$ cat src/rtl/i2c_apb_sequencer.sv
// i2c_apb_sequencer: APB master that drives one complete single-byte I2C
// transaction through the I2C register block (prescaler, address, data,
// start, status polling, optional receive fetch, command clear) and returns
// a one-cycle response to the host.
module i2c_apb_sequencer #(
   parameter logic [7:0] CMD_START = 8'h01,
   parameter logic [7:0] CMD_CLEAR = 8'h00,
   parameter int         DONE_BIT  = 0,
   parameter int         NACK_BIT  = 1,
   parameter int         MAX_POLLS = 255
) (
   input  logic       PCLK_i,
   input  logic       PRESET_N_i,
   input  logic       req_valid_i,
   output logic       req_ready_o,
   input  logic       req_rw_i,
   input  logic [6:0] req_addr_i,
   input  logic [7:0] req_wdata_i,
   input  logic [7:0] req_prescaler_i,
   output logic       rsp_valid_o,
   output logic [7:0] rsp_rdata_o,
   output logic [1:0] rsp_err_o,
   output logic       busy_o,
   output logic       PSEL_o,
   output logic       PENABLE_o,
   output logic       PWRITE_o,
   output logic [7:0] PADDR_o,
   output logic [7:0] PWDATA_o,
   input  logic [7:0] PRDATA_i,
   input  logic       PREADY_i
);

   localparam logic [7:0] LP_MAX_POLLS = 8'(MAX_POLLS);
   localparam logic [1:0] ERR_OK       = 2'b00;
   localparam logic [1:0] ERR_NACK     = 2'b01;
   localparam logic [1:0] ERR_TIMEOUT  = 2'b10;

   typedef enum logic [3:0] {
      S_IDLE, S_PRESC, S_ADDR, S_TX, S_START, S_POLL, S_RX, S_CLR, S_RESP
   } seq_t;

   typedef enum logic [1:0] {
      APB_IDLE, APB_SETUP, APB_ACCESS
   } apb_t;

   seq_t       r_seq, w_seq_nxt;
   apb_t       r_apb, w_apb_nxt;
   logic       r_rw;
   logic [6:0] r_addr;
   logic [7:0] r_wdata;
   logic [7:0] r_presc;
   logic [7:0] r_poll_cnt;
   logic [7:0] r_rdata;
   logic [1:0] r_err, w_err_nxt;

   logic       w_accept;
   logic       w_xfer_done;
   logic       w_st_done;
   logic       w_st_nack;
   logic [7:0] w_cnt_inc;

   // Poll counter increment that sticks at all-ones instead of wrapping.
   function automatic logic [7:0] sat_inc(input logic [7:0] v);
      return (v == 8'hFF) ? v : v + 8'd1;
   endfunction

   assign w_accept    = req_valid_i & (r_seq == S_IDLE);
   assign w_xfer_done = (r_apb == APB_ACCESS) & PREADY_i;
   assign w_st_done   = PRDATA_i[DONE_BIT];
   assign w_st_nack   = PRDATA_i[NACK_BIT];
   assign w_cnt_inc   = sat_inc(r_poll_cnt);

   // State registers plus captured request, poll counter and response data.
   always_ff @(posedge PCLK_i or negedge PRESET_N_i) begin
      if (!PRESET_N_i) begin
         r_seq      <= S_IDLE;
         r_apb      <= APB_IDLE;
         r_rw       <= 1'b0;
         r_addr     <= '0;
         r_wdata    <= '0;
         r_presc    <= '0;
         r_poll_cnt <= '0;
         r_rdata    <= '0;
         r_err      <= ERR_OK;
      end else begin
         r_seq <= w_seq_nxt;
         r_apb <= w_apb_nxt;
         if (w_accept) begin
            r_rw       <= req_rw_i;
            r_addr     <= req_addr_i;
            r_wdata    <= req_wdata_i;
            r_presc    <= req_prescaler_i;
            r_poll_cnt <= '0;
            r_rdata    <= '0;
            r_err      <= ERR_OK;
         end else begin
            r_err <= w_err_nxt;
            if (w_xfer_done && r_seq == S_START)
               r_poll_cnt <= '0;
            if (w_xfer_done && r_seq == S_POLL && !w_st_done && !w_st_nack)
               r_poll_cnt <= w_cnt_inc;
            if (w_xfer_done && r_seq == S_RX)
               r_rdata <= PRDATA_i;
         end
      end
   end

   // Sequence and APB phase next-state; each sequence step is one APB transfer.
   always_comb begin
      w_seq_nxt = r_seq;
      w_apb_nxt = r_apb;
      w_err_nxt = r_err;
      case (r_seq)
         S_IDLE:  if (w_accept) w_seq_nxt = S_PRESC;
         S_PRESC: if (w_xfer_done) w_seq_nxt = S_ADDR;
         S_ADDR:  if (w_xfer_done) w_seq_nxt = r_rw ? S_START : S_TX;
         S_TX:    if (w_xfer_done) w_seq_nxt = S_START;
         S_START: if (w_xfer_done) w_seq_nxt = S_POLL;
         S_POLL: begin
            if (w_xfer_done) begin
               if (w_st_done) begin
                  w_err_nxt = w_st_nack ? ERR_NACK : ERR_OK;
                  w_seq_nxt = (r_rw && !w_st_nack) ? S_RX : S_CLR;
               end else if (w_st_nack) begin
                  w_err_nxt = ERR_NACK;
                  w_seq_nxt = S_CLR;
               end else if (w_cnt_inc == LP_MAX_POLLS) begin
                  w_err_nxt = ERR_TIMEOUT;
                  w_seq_nxt = S_CLR;
               end
            end
         end
         S_RX:    if (w_xfer_done) w_seq_nxt = S_CLR;
         S_CLR:   if (w_xfer_done) w_seq_nxt = S_RESP;
         S_RESP:  w_seq_nxt = S_IDLE;
         default: w_seq_nxt = S_IDLE;
      endcase

      case (r_apb)
         APB_IDLE:   if (w_accept) w_apb_nxt = APB_SETUP;
         APB_SETUP:  w_apb_nxt = APB_ACCESS;
         APB_ACCESS: if (PREADY_i) w_apb_nxt = (w_seq_nxt == S_RESP) ? APB_IDLE : APB_SETUP;
         default:    w_apb_nxt = APB_IDLE;
      endcase
   end

   // APB address/data/direction decoded from the current sequence step.
   always_comb begin
      PWRITE_o = 1'b0;
      PADDR_o  = 8'h00;
      PWDATA_o = 8'h00;
      case (r_seq)
         S_PRESC: begin PWRITE_o = 1'b1; PADDR_o = 8'h00; PWDATA_o = r_presc;          end
         S_ADDR:  begin PWRITE_o = 1'b1; PADDR_o = 8'h04; PWDATA_o = {r_addr, r_rw};   end
         S_TX:    begin PWRITE_o = 1'b1; PADDR_o = 8'h02; PWDATA_o = r_wdata;          end
         S_START: begin PWRITE_o = 1'b1; PADDR_o = 8'h01; PWDATA_o = CMD_START;        end
         S_POLL:  begin PWRITE_o = 1'b0; PADDR_o = 8'h05;                              end
         S_RX:    begin PWRITE_o = 1'b0; PADDR_o = 8'h03;                              end
         S_CLR:   begin PWRITE_o = 1'b1; PADDR_o = 8'h01; PWDATA_o = CMD_CLEAR;        end
         default: begin PWRITE_o = 1'b0; PADDR_o = 8'h00; PWDATA_o = 8'h00;            end
      endcase
   end

   assign PSEL_o      = (r_apb != APB_IDLE);
   assign PENABLE_o   = (r_apb == APB_ACCESS);
   assign req_ready_o = (r_seq == S_IDLE);
   assign busy_o      = (r_seq != S_IDLE);
   assign rsp_valid_o = (r_seq == S_RESP);
   assign rsp_rdata_o = (r_seq == S_RESP) ? r_rdata : 8'h00;
   assign rsp_err_o   = (r_seq == S_RESP) ? r_err : 2'b00;

endmodule

$ cat config.mk
export PLATFORM = asap7
export DESIGN_NAME = i2c_apb_sequencer
export DESIGN_NICKNAME = d
export VERILOG_FILES = /design/src/rtl/i2c_apb_sequencer.sv
export SDC_FILE = /design/constraint.sdc
export NUM_CORES = 1
export LEC_CHECK = 0
export ABC_CLOCK_PERIOD_IN_PS = 1070
export BUFFER_PORTS_ARGS = -buffer_cell BUFx2_ASAP7_75t_R
export CORE_MARGIN = 1
export CORE_UTILIZATION = 50
export CORNER = WC
export DETAILED_ROUTE_END_ITERATION = 10
export GPL_TIMING_DRIVEN = 0
export PLACE_DENSITY = 0.75
export SLEW_MARGIN = 20
export SYNTH_ARGS = -nofsm -noshare
export SYNTH_HDL_FRONTEND = slang
export SYNTH_SLANG_ARGS = --single-unit
$ cat constraint.sdc
# times in ps, capacitances in fF
create_clock -name PCLK_i -period 1070 [get_ports PCLK_i]
set_input_delay 214 -clock PCLK_i [delete_from_list [all_inputs] [get_ports PCLK_i]]
set_output_delay 214 -clock PCLK_i [all_outputs]
set_load 2 [all_outputs]
==> tab_implementation.tex, run 1 <==
\begin{tabular}{lr}
\hline
Metric & Value \\
\hline
\multicolumn{2}{l}{\textbf{Hold path}} \\
\quad Hold Path Class & reg -> reg \\
\quad Number of cells on the worst hold path & 1 \\
\quad Worst Hold Launch & r\_poll\_cnt[3] \\
\quad Worst hold endpoint & r\_poll\_cnt[3] \\
\multicolumn{2}{l}{\textbf{Critical path}} \\
\quad Capturing point of the worst reg2reg path & r\_rdata[1] \\
\quad Crit path top cell by count & BUFx2\_ASAP7\_75t\_R \\
\quad Cell-by-cell trace of the critical path & BUFx3 -> INVx1 -> BUFx2 -> NAND2x1 -> OR3x1 -> BUFx2 -> OAI22x1 -> BUFx2 \\
\quad Launch point of the critical path & r\_seq[0] \\
\quad Crit end category & primary output \\
\quad Critical-path top delay cell & DFFASRHQNx1\_ASAP7\_75t\_R \\
\quad Buffers \& Inverters on Critical Path & 5 \\
\quad Worst EP required & 856 ps \\
\quad WP data arrival & 541 ps \\
\quad Sort of element at the start of the critical path & register \\
\quad Slack of the worst reg-to-reg path & 624 ps \\
\quad Worst flop-to-flop path startpoint & r\_apb[1] \\
\quad Maximum fanout along the worst path & 10 \\
\quad Depth of the most critical reg-to-reg path & 6 \\
\quad Critical path start-end classification & reg -> out \\
\quad Kind of cell adding the most delay to the critical path & buffers and inverters \\
\quad Biggest cell delay along the critical path & 108 ps \\
\multicolumn{2}{l}{\textbf{Die}} \\
\quad Die Width & 11.2 um \\
\quad Cell row count & 33 \\
\quad Effective utilization at floorplan & 51.9\% \\
\quad Core region area & 81.8 um\^{}2 \\
\quad Chip height & 11.2 um \\
\quad Io pins & 68 \\
\quad Area of the die & 126 um\^{}2 \\
\multicolumn{2}{l}{\textbf{Run status}} \\
\quad Run status & finished clean \\
\multicolumn{2}{l}{\textbf{Clocking}} \\
\quad Clock net sink count & 48 \\
\quad Level count of the clock H-tree & 2 \\
\quad CTS clock-pin slew for the worst setup and hold paths & 67 ps \\
\quad Clock tree from TritonCTS & done \\
\quad Number of buffers added to fix hold violations after cts & 0 \\
\quad Number of buffers on the longest clock path & 2 \\
\quad Root buffer cell & BUFx2\_ASAP7\_75t\_R \\
\quad Number of post-CTS setup repair buffers & 0 \\
\quad Source-to-sink clock delay at the later pin of the worst-skew pair & 85 ps \\
\quad Number of buffers created by CTS & 5 \\
\quad \# resized after CTS & 0 \\
\multicolumn{2}{l}{\textbf{Global routing}} \\
\quad Congestion Overflow GR & 0 \\
\quad Vias in the first global route & 3163 \\
\quad Pin count of the biggest net entering global routing & 25 \\
\quad Global-route wire length before repair & 1.47 mm \\
\quad Total routing usage reported by global routing & 8.95\% \\
\multicolumn{2}{l}{\textbf{Layout}} \\
\quad Share of post-route cells with drive strength above 1 & 33.8\% \\
\quad Net count reported at finish & 467 \\
\quad Cell Count, Final, Fillers Out & 498 \\
\quad Layout Area Growth over Synthesis & 23.3\% \\
\quad Number of fill cells in the layout & 463 \\
\quad \# diodes & 0 \\
\multicolumn{2}{l}{\textbf{STA}} \\
\quad Final max-slew violation count & 0 \\
\quad Final hold violation count & 0 \\
\quad Crit share post-route & 70.5\% \\
\quad Clock tree skew after final layout & 9.00 ps \\
\quad Post-route worst hold slack & 95.7 ps \\
\quad Setup-violating endpoint count in the final report & 0 \\
\quad Fmax & 1330 MHz \\
\quad Time the final worst path needs with I/O delays and setup & 755 ps \\
\quad Transition time at the pin with the least slew margin & 94.1 ps \\
\quad Max-slew headroom at the worst pin & 70.6\% \\
\quad Total negative slack for setup checks & 0 ps \\
\quad RSZ-0062 raised after global routing & no \\
\multicolumn{2}{l}{\textbf{Logic synthesis}} \\
\quad Total of flip-flops plus latches after synthesis & 48 \\
\quad Proportion of register bits with asynchronous set or reset after synthesis & 100\% \\
\quad Cell accounting for the most synthesized area & DFFASRHQNx1\_ASAP7\_75t\_R \\
\quad Ys Warns & 1 \\
\quad Mean instance size in the synthesized netlist & 0.137 um\^{}2 \\
\quad Number of standard cells after synthesis & 309 \\
\quad Sequential element share of the synthesized area & 42.8\% \\
\quad Cell area after synthesis & 42.5 um\^{}2 \\
\quad Synth area leaders & DFFASRHQNx1\_ASAP7\_75t\_R (43\%), AO21x1\_ASAP7\_75t\_R (9.3\%), NOR2x1\_ASAP7\_75t\_R (9.3\%), OAI22x1\_ASAP7\_75t\_R (3.8\%), AND3x1\_ASAP7\_75t\_R (3.7\%) \\
\quad Most numerous cell types in the synthesized netlist & DFFASRHQNx1\_ASAP7\_75t\_R (48), AO21x1\_ASAP7\_75t\_R (45), NOR2x1\_ASAP7\_75t\_R (45) \\
\quad Top FF cell, synth & DFFASRHQNx1\_ASAP7\_75t\_R \\
\quad Synth top area share & 42.8\% \\
\quad Number of distinct standard cells referenced by the synthesized netlist & 37 \\
\quad Most common cell in the netlist & DFFASRHQNx1\_ASAP7\_75t\_R \\
\multicolumn{2}{l}{\textbf{Detailed routing}} \\
\quad Wire per inst & 1.78 um \\
\quad Vias per inst & 6.64 \\
\quad Number of optimization iterations in the first detailed-route pass & 3 \\
\quad Final wirelength & 887 um \\
\quad Vias post-DR & 3307 \\
\quad Antenna violation net count after detailed routing & 0 \\
\quad DRC violation total after the first TritonRoute iteration & 129 \\
\quad Number of remaining DRC errors & 0 \\
\multicolumn{2}{l}{\textbf{Power and ir drop}} \\
\quad Power density normalized to cell area & 1120 mW/mm\^{}2 \\
\quad Max VDD drop & 0.503 mV \\
\quad Leakage dissipation & 699 nW \\
\multicolumn{2}{l}{\textbf{Placement}} \\
\quad Total instance count after detailed placement & 490 \\
\quad GPL Wtd Cong & 0.524 \\
\quad Buffers added on ports & 62 \\
\quad Hpwl dp & 670 um \\
\multicolumn{2}{l}{\textbf{Flow run}} \\
\quad Number of max-cap violations & 0 \\
\hline
\end{tabular}
[power by group]
part           internal (W)    total, W  leakage, nW  switching [W]
Combinational    0.00000208  0.00000555          556     0.00000292
Clock            0.00000735   0.0000208         10.4      0.0000135
Sequential        0.0000321   0.0000323          133   0.0000000567
[per-stage QoR]
| stage | cell area [um^2] | total power, W | util, % | worst slack (ps) |
|---|---|---|---|---|
| finish | 52.4 | 0.0000587 | 64.0 | 315 |
| global route | 52.4 | 0.0000602 | 64.0 | 294 |
| CTS | 52.4 | 0.0000588 | 64.0 | 316 |
| detailed placement | 51.7 | 0.0000389 | 63.2 | 423 |
| global placement | 51.1 | 0.0000385 | 62.5 | 428 |
| floorplan | 44.7 | 0.0000356 | - | 493 |
[cell families (layout without fill, tap and decap cells)]
group | after synthesis | in the layout | share of synthesized area (%)
AOI/OAI and AO/OA | 83 | 83 | 21.2
DFF | 48 | 48 | 42.8
xor gates and xnor gates | 1 | 1 | 0.378
other | 2 | 53 | 0.206
and+or+nand+nor | 120 | 120 | 26.0
buffers and inverters | 55 | 127 | 9.37
[sequential cells by signal, summed over array words and instances, names as in the netlist]
register and cells:
r_seq 4, r_poll_cnt 8, r_rdata 8, r_addr 7, r_apb 2, r_wdata 8
r_err 2, r_rw 1, r_presc 8
[cell usage in the layout, fill, tap and decap left out, types with 8 or more instances in the layout]
cell type                count
AND2x2_ASAP7_75t_R          15
INVx1_ASAP7_75t_R           21
AND4x1_ASAP7_75t_R           8
TIEHIx1_ASAP7_75t_R         48
BUFx2_ASAP7_75t_R           88
AND3x1_ASAP7_75t_R          18
OAI22x1_ASAP7_75t_R         11
AO21x1_ASAP7_75t_R          45
NOR2x1_ASAP7_75t_R          45
DFFASRHQNx1_ASAP7_75t_R     48
OR3x1_ASAP7_75t_R           11
NAND2x1_ASAP7_75t_R          8
[routing by layer]
layer	GRT usage [%]	vias up	wire [um]
M1	-	1247	-
M2	21.2	1796	336
M3	17.4	219	412
M4	2.32	45	95
M5	2.98	0	43
M6	0	0	0
M7	0	-	0
[worst register-to-register path, stage delays in order (launching register included)]
cell	delay, ps
DFFASRHQNx1_ASAP7_75t_R	134
INVx1_ASAP7_75t_R	53
AND5x1_ASAP7_75t_R	70
BUFx2_ASAP7_75t_R	53
NAND2x1_ASAP7_75t_R	46
OA211x2_ASAP7_75t_R	63
BUFx2_ASAP7_75t_R	30
[worst max-delay path by stage]
stage | depth (start not counted) | to
final | 8 | PWDATA_o[2]
after global routing | 8 | PWDATA_o[2]
after CTS | 8 | PWDATA_o[2]
after detailed placement | 8 | PWDATA_o[2]
after global placement | 8 | PWDATA_o[4]
after floorplan | 7 | PWDATA_o[1]
[cell type report]
class	instances	area, um^2	area share, %
multi-input combinational	204	20.2	38.6
timing repair buffer	64	5.06	9.66
tap	66	1.92	3.67
clock buffer	7	0.612	1.17
clock inverter	1	0.0875	0.167
sequential	48	18.2	34.7
tie	53	2.32	4.43
inverter	23	1.05	2.00
buffer	32	2.93	5.59
Note: power is estimated with default switching activity, not from simulation.
==> inputs of run 2 (changes only) <==
--- a/config.mk
+++ b/config.mk
@@ -5,14 +5,14 @@
 export SDC_FILE = /design/constraint.sdc
 export NUM_CORES = 1
 export LEC_CHECK = 0
-export ABC_CLOCK_PERIOD_IN_PS = 1070
+export ABC_CLOCK_PERIOD_IN_PS = 625
 export BUFFER_PORTS_ARGS = -buffer_cell BUFx2_ASAP7_75t_R
 export CORE_MARGIN = 1
 export CORE_UTILIZATION = 50
 export CORNER = WC
 export DETAILED_ROUTE_END_ITERATION = 10
 export GPL_TIMING_DRIVEN = 0
-export PLACE_DENSITY = 0.75
+export PLACE_DENSITY = 0.78
 export SLEW_MARGIN = 20
 export SYNTH_ARGS = -nofsm -noshare
 export SYNTH_HDL_FRONTEND = slang
==> constraint.sdc (replaced) <==
# times in ps, capacitances in fF
create_clock -name PCLK_i -period 625 [get_ports PCLK_i]
set_input_delay 125 -clock PCLK_i [delete_from_list [all_inputs] [get_ports PCLK_i]]
set_output_delay 125 -clock PCLK_i [all_outputs]
set_load 2 [all_outputs]
==> tab_implementation.tex, run 2 (synthesis results as in run 1) <==
\begin{tabular}{lr}
\hline
Metric & Value \\
\hline
\multicolumn{2}{l}{\textbf{Power and ir drop}} \\
\quad Sw Share & 28.0\% \\
\quad Clock network power share & 35.8\% \\
\quad Total Power & 0.0000990 W \\
\quad Leakage dissipation & 701 nW \\
\quad Reg power frac & 55.8\% \\
\quad Switching power & 0.0000278 W \\
\quad Comb power frac & 8.4\% \\
\quad Max VDD drop & 0.798 mV \\
\quad Power density normalized to cell area & 1890 mW/mm\^{}2 \\
\quad Internal power summed over all cells & 0.0000705 W \\
\multicolumn{2}{l}{\textbf{Layout}} \\
\quad Net count reported at finish & 468 \\
\quad Number of fill cells in the layout & 458 \\
\quad Most frequent standard cell in the layout excluding fill and tap cells & BUFx2\_ASAP7\_75t\_R \\
\quad Final std cell area, no fill & 52.3 um\^{}2 \\
\quad Final core utilization & 63.9\% \\
\quad Most frequent cells in the layout & BUFx2\_ASAP7\_75t\_R (88), DFFASRHQNx1\_ASAP7\_75t\_R (48), TIEHIx1\_ASAP7\_75t\_R (48) \\
\quad \# diodes & 0 \\
\quad Share of post-route cells with drive strength above 1 & 34.2\% \\
\quad Layout Area Growth over Synthesis & 23.1\% \\
\multicolumn{2}{l}{\textbf{STA}} \\
\quad Max-slew headroom at the worst pin & 29.7\% \\
\quad Total negative slack for setup checks & 0 ps \\
\quad Crit share post-route & 96.2\% \\
\quad Setup-violating endpoint count in the final report & 0 \\
\quad RSZ-0062 raised after global routing & no \\
\quad Worst path setup slack after routing & 23.7 ps \\
\quad Transition time at the pin with the least slew margin & 225 ps \\
\quad Time the final worst path needs with I/O delays and setup & 601 ps \\
\quad Fmax & 1660 MHz \\
\quad Clock tree skew after final layout & 9.02 ps \\
\quad Final max-slew violation count & 0 \\
\quad Final hold violation count & 0 \\
\multicolumn{2}{l}{\textbf{Detailed routing}} \\
\quad DRC violation total after the first TritonRoute iteration & 63 \\
\quad Number of remaining DRC errors & 0 \\
\quad Final wirelength & 880 um \\
\quad Antenna violation net count after detailed routing & 0 \\
\quad Vias post-DR & 3284 \\
\quad Vias per inst & 6.58 \\
\quad Wire per inst & 1.76 um \\
\quad Number of optimization iterations in the first detailed-route pass & 3 \\
\multicolumn{2}{l}{\textbf{Critical path}} \\
\quad Kind of cell adding the most delay to the critical path & buffers and inverters \\
\quad Critical path start-end classification & reg -> out \\
\quad Critical-path top delay cell & DFFASRHQNx1\_ASAP7\_75t\_R \\
\quad Worst EP required & 500 ps \\
\quad Buffers \& Inverters on Critical Path & 5 \\
\quad Depth of the most critical reg-to-reg path & 6 \\
\quad Crit path top cell by count & BUFx6f\_ASAP7\_75t\_R \\
\quad WP data arrival & 476 ps \\
\quad Stages on the worst setup path & 8 \\
\quad Crit end category & primary output \\
\quad Maximum fanout along the worst path & 10 \\
\quad Sort of element at the start of the critical path & register \\
\quad Cell-by-cell trace of the critical path & BUFx6f -> INVx1 -> BUFx6f -> NAND2x2 -> OR3x1 -> BUFx3 -> OAI22x1 -> BUFx2 \\
\quad Biggest cell delay along the critical path & 112 ps \\
\multicolumn{2}{l}{\textbf{Clocking}} \\
\quad Root buffer cell & BUFx2\_ASAP7\_75t\_R \\
\quad Clock tree from TritonCTS & done \\
\quad Number of buffers added to fix hold violations after cts & 0 \\
\quad Source-to-sink clock delay at the later pin of the worst-skew pair & 85 ps \\
\quad Number of buffers created by CTS & 5 \\
\quad Clock net sink count & 48 \\
\quad Level count of the clock H-tree & 2 \\
\quad CTS clock-pin slew for the worst setup and hold paths & 68 ps \\
\quad Number of buffers on the longest clock path & 2 \\
\multicolumn{2}{l}{\textbf{Global routing}} \\
\quad Congestion Overflow GR & 0 \\
\quad Pin count of the biggest net entering global routing & 49 \\
\quad Total routing usage reported by global routing & 8.85\% \\
\quad Global-route wire length before repair & 1.45 mm \\
\quad Vias in the first global route & 3105 \\
\multicolumn{2}{l}{\textbf{Placement}} \\
\quad Hpwl dp & 656 um \\
\quad GPL Wtd Cong & 0.530 \\
\quad Buffers added on ports & 62 \\
\quad Placed instance area & 51.2 um\^{}2 \\
\quad Placement Setup Slack & 67.4 ps \\
\multicolumn{2}{l}{\textbf{Die}} \\
\quad Area of the die & 126 um\^{}2 \\
\quad Io pins & 68 \\
\quad Effective utilization at floorplan & 51.9\% \\
\quad Cell row count & 33 \\
\quad Die Width & 11.2 um \\
\quad Core region area & 81.8 um\^{}2 \\
\quad Chip height & 11.2 um \\
\multicolumn{2}{l}{\textbf{Run status}} \\
\quad Run status & finished clean \\
\multicolumn{2}{l}{\textbf{Hold path}} \\
\quad Number of cells on the worst hold path & 2 \\
\quad Hold Path Class & in -> reg \\
\multicolumn{2}{l}{\textbf{Flow run}} \\
\quad Number of max-cap violations & 0 \\
\hline
\end{tabular}
[run 2: cell types whose count changed in the layout (fill, tap and decap cells not counted), sizes merged]
cell and change:
BUF +1
[run 2: layer usage]
metal / wire length, um / global-route usage (%)
M5: 39 / 2.65
M6: 0 / 0
M7: 0 / 0
M3: 417 / 17.8
M2: 315 / 20.5
M4: 108 / 2.29
[run 2: layout make-up]
type / count / area [um^2] / area share [%]
Inverter: 23 / 1.05 / 2.01
Sequential cell: 48 / 18.2 / 34.8
Clock buffer: 7 / 0.612 / 1.17
Multi-Input combinational cell: 204 / 20.3 / 38.8
Clock inverter: 1 / 0.0875 / 0.167
Tap cell: 66 / 1.92 / 3.68
Tie cell: 53 / 2.32 / 4.43
Timing Repair Buffer: 65 / 4.75 / 9.09
Buffer: 32 / 3.09 / 5.91
[run 2: power groups by stage]
stage               registers (W)   logic (W)  clock network (W)
floorplan               0.0000571  0.00000334                  0
global placement        0.0000572  0.00000813                  0
detailed placement      0.0000572  0.00000819                  0
CTS                     0.0000553  0.00000822          0.0000357
global route            0.0000553  0.00000886          0.0000376
finish                  0.0000553  0.00000829          0.0000354
[run 2: final timing paths]
| check | start | endpoint | slack, ps |
|---|---|---|---|
| max in group asynchronous | PRESET_N_i | r_seq[1] | 500 |
| min in group asynchronous | PRESET_N_i | r_poll_cnt[3] | 66 |
| hold / removal | req_prescaler_i[5] | r_presc[5] | 56 |
| hold reg to reg | r_poll_cnt[3] | r_poll_cnt[3] | 94 |
| setup / recovery | r_seq[0] | PWDATA_o[5] | 24 |
| setup reg to reg | r_apb[1] | r_rdata[1] | 178 |
[run 2: repair_timing]
| action | in CTS | in global routing |
|---|---|---|
| setup buffers | 1 | 2 |
| cloned | 0 | 0 |
| endpoints found under the setup margin | 7 | 8 |
| resized for setup | 4 | 3 |
[run 2: stage by stage]
step | hold slack [ps] | std cells
floorplan | 87.8 | 360
global placement | 92.7 | 488
detailed placement | 96.2 | 488
CTS | 56.1 | 497
global route | 50.7 | 499
finish | 55.6 | 499
==> inputs of run 3 (changes only) <==
==> constraint.sdc (replaced) <==
# times in ps, capacitances in fF
create_clock -name PCLK_i -period 625 [get_ports PCLK_i]
set_input_delay 125 -clock PCLK_i [delete_from_list [all_inputs] [get_ports PCLK_i]]
set_output_delay 125 -clock PCLK_i [all_outputs]
set_load 0.5 [all_outputs]
==> tab_implementation.tex, run 3 (synthesis results as in run 1) <==
\begin{tabular}{lr}
\hline
Metric & Value \\
\hline
\multicolumn{2}{l}{\textbf{Critical path}} \\
\quad Slack of the worst reg-to-reg path & 179 ps \\
\quad Launch point of the critical path & r\_seq[0] \\
\quad Critical path start-end classification & reg -> out \\
\quad Sort of element at the start of the critical path & register \\
\quad Depth of the most critical reg-to-reg path & 6 \\
\quad Worst flop-to-flop path startpoint & r\_apb[1] \\
\quad CP endpoint & PWDATA\_o[1] \\
\quad Worst EP required & 500 ps \\
\quad WP data arrival & 483 ps \\
\quad Maximum fanout along the worst path & 10 \\
\quad Capturing point of the worst reg2reg path & r\_rdata[1] \\
\quad Crit end category & primary output \\
\multicolumn{2}{l}{\textbf{Die}} \\
\quad Core region area & 81.8 um\^{}2 \\
\quad Area of the die & 126 um\^{}2 \\
\quad Chip height & 11.2 um \\
\quad Die Width & 11.2 um \\
\quad Io pins & 68 \\
\quad Effective utilization at floorplan & 51.9\% \\
\quad Cell row count & 33 \\
\multicolumn{2}{l}{\textbf{Layout}} \\
\quad Layout Area Growth over Synthesis & 22.8\% \\
\quad Net count reported at finish & 466 \\
\quad Most frequent standard cell in the layout excluding fill and tap cells & BUFx2\_ASAP7\_75t\_R \\
\quad Number of fill cells in the layout & 462 \\
\quad \# diodes & 0 \\
\quad Share of post-route cells with drive strength above 1 & 33.9\% \\
\quad Most frequent cells in the layout & BUFx2\_ASAP7\_75t\_R (87), DFFASRHQNx1\_ASAP7\_75t\_R (48), TIEHIx1\_ASAP7\_75t\_R (48) \\
\multicolumn{2}{l}{\textbf{STA}} \\
\quad Clock tree skew after final layout & 8.25 ps \\
\quad Crit share post-route & 97.2\% \\
\quad Max-slew headroom at the worst pin & 28.8\% \\
\quad Final max-slew violation count & 0 \\
\quad Total negative slack for setup checks & 0 ps \\
\quad RSZ-0062 raised after global routing & no \\
\quad Transition time at the pin with the least slew margin & 228 ps \\
\quad Setup-violating endpoint count in the final report & 0 \\
\quad Final hold violation count & 0 \\
\quad Time the final worst path needs with I/O delays and setup & 607 ps \\
\quad Worst path setup slack after routing & 17.5 ps \\
\quad Fmax & 1650 MHz \\
\multicolumn{2}{l}{\textbf{Power and ir drop}} \\
\quad Max VDD drop & 0.794 mV \\
\quad Leakage dissipation & 697 nW \\
\quad Power density normalized to cell area & 1890 mW/mm\^{}2 \\
\multicolumn{2}{l}{\textbf{Detailed routing}} \\
\quad Number of optimization iterations in the first detailed-route pass & 4 \\
\quad Number of remaining DRC errors & 0 \\
\quad Vias per inst & 6.58 \\
\quad DRC violation total after the first TritonRoute iteration & 60 \\
\quad Antenna violation net count after detailed routing & 0 \\
\quad Vias post-DR & 3269 \\
\quad Wire per inst & 1.77 um \\
\quad Final wirelength & 882 um \\
\multicolumn{2}{l}{\textbf{Placement}} \\
\quad Buffers added on ports & 62 \\
\quad Placement Setup Slack & 72.9 ps \\
\quad Hpwl dp & 656 um \\
\quad GPL Wtd Cong & 0.530 \\
\multicolumn{2}{l}{\textbf{Flow run}} \\
\quad Number of max-cap violations & 0 \\
\multicolumn{2}{l}{\textbf{Global routing}} \\
\quad Total routing usage reported by global routing & 8.85\% \\
\quad Congestion Overflow GR & 0 \\
\quad Pin count of the biggest net entering global routing & 49 \\
\quad Vias in the first global route & 3108 \\
\quad Global-route wire length before repair & 1.45 mm \\
\multicolumn{2}{l}{\textbf{Clocking}} \\
\quad Number of buffers created by CTS & 5 \\
\quad CTS clock-pin slew for the worst setup and hold paths & 69 ps \\
\quad Number of buffers added to fix hold violations after cts & 0 \\
\quad Clock net sink count & 48 \\
\quad Source-to-sink clock delay at the later pin of the worst-skew pair & 84 ps \\
\quad Number of buffers on the longest clock path & 2 \\
\quad Level count of the clock H-tree & 2 \\
\quad Root buffer cell & BUFx2\_ASAP7\_75t\_R \\
\quad Clock tree from TritonCTS & done \\
\multicolumn{2}{l}{\textbf{Run status}} \\
\quad Run status & finished clean \\
\multicolumn{2}{l}{\textbf{Hold path}} \\
\quad Hold Path Class & in -> reg \\
\hline
\end{tabular}
-- run 3: how the worst min path moves through the flow --
stage                  startpoint       endpoint  slack, ps  cells after the start
6_report       req_prescaler_i[5]     r_presc[5]         55                      2
5_1_grt        req_prescaler_i[5]     r_presc[5]         51                      2
2_1_floorplan       r_poll_cnt[3]  r_poll_cnt[3]         88                      1
4_1_cts        req_prescaler_i[5]     r_presc[5]         56                      2
3_3_place_gp        r_poll_cnt[3]  r_poll_cnt[3]         93                      1
3_5_place_dp        r_poll_cnt[3]  r_poll_cnt[3]         96                      1
-- run 3: layout make-up --
cell class	count	area, um^2	area share (%)
Multi-Input combinational cell	204	20.3	38.9
Tap cell	66	1.92	3.69
Sequential cell	48	18.2	34.9
Buffer	32	3.08	5.90
Tie cell	53	2.32	4.45
Inverter	23	1.05	2.01
Clock inverter	1	0.0875	0.168
Clock buffer	7	0.612	1.17
Timing Repair Buffer	63	4.61	8.84
-- run 3: power by group --
part | internal, W | switching, W
Sequential | 0.0000551 | 0.0000000814
Clock | 0.0000126 | 0.0000226
Combinational | 0.00000289 | 0.00000460
-- run 3: timing repair --
action	CTS	global route
setup buffers	1	0
resized for setup	3	3
endpoints found under the setup margin	7	7
gates cloned	0	0
-- run 3: critical path, stage by stage, from the launching register on --
cell and delay [ps]:
DFFASRHQNx1_ASAP7_75t_R 112, BUFx6f_ASAP7_75t_R 42, INVx1_ASAP7_75t_R 23, BUFx6f_ASAP7_75t_R 37, NAND2x2_ASAP7_75t_R 25, OR3x1_ASAP7_75t_R 50
BUFx3_ASAP7_75t_R 45, OAI22x1_ASAP7_75t_R 26, BUFx2_ASAP7_75t_R 34
-- run 3: metrics by stage --
step | instance area, um^2 | hold WS [ps] | util, % | power, W | instances
after global routing | 52.1 | 50.7 | 63.7 | 0.000102 | 497
after floorplan | 44.7 | 87.8 | - | 0.0000602 | 360
final | 52.1 | 55.3 | 63.7 | 0.0000985 | 497
after detailed placement | 51.2 | 96.2 | 62.5 | 0.0000651 | 488
after CTS | 52.0 | 56.1 | 63.6 | 0.0000990 | 497
after global placement | 51.1 | 92.7 | 62.5 | 0.0000651 | 488
-- run 3: layer usage --
layer	routed length (um)	GRT usage (%)
M7	0	0
M6	0	0
M5	38	2.65
M2	312	20.5
M4	112	2.29
M3	419	17.8
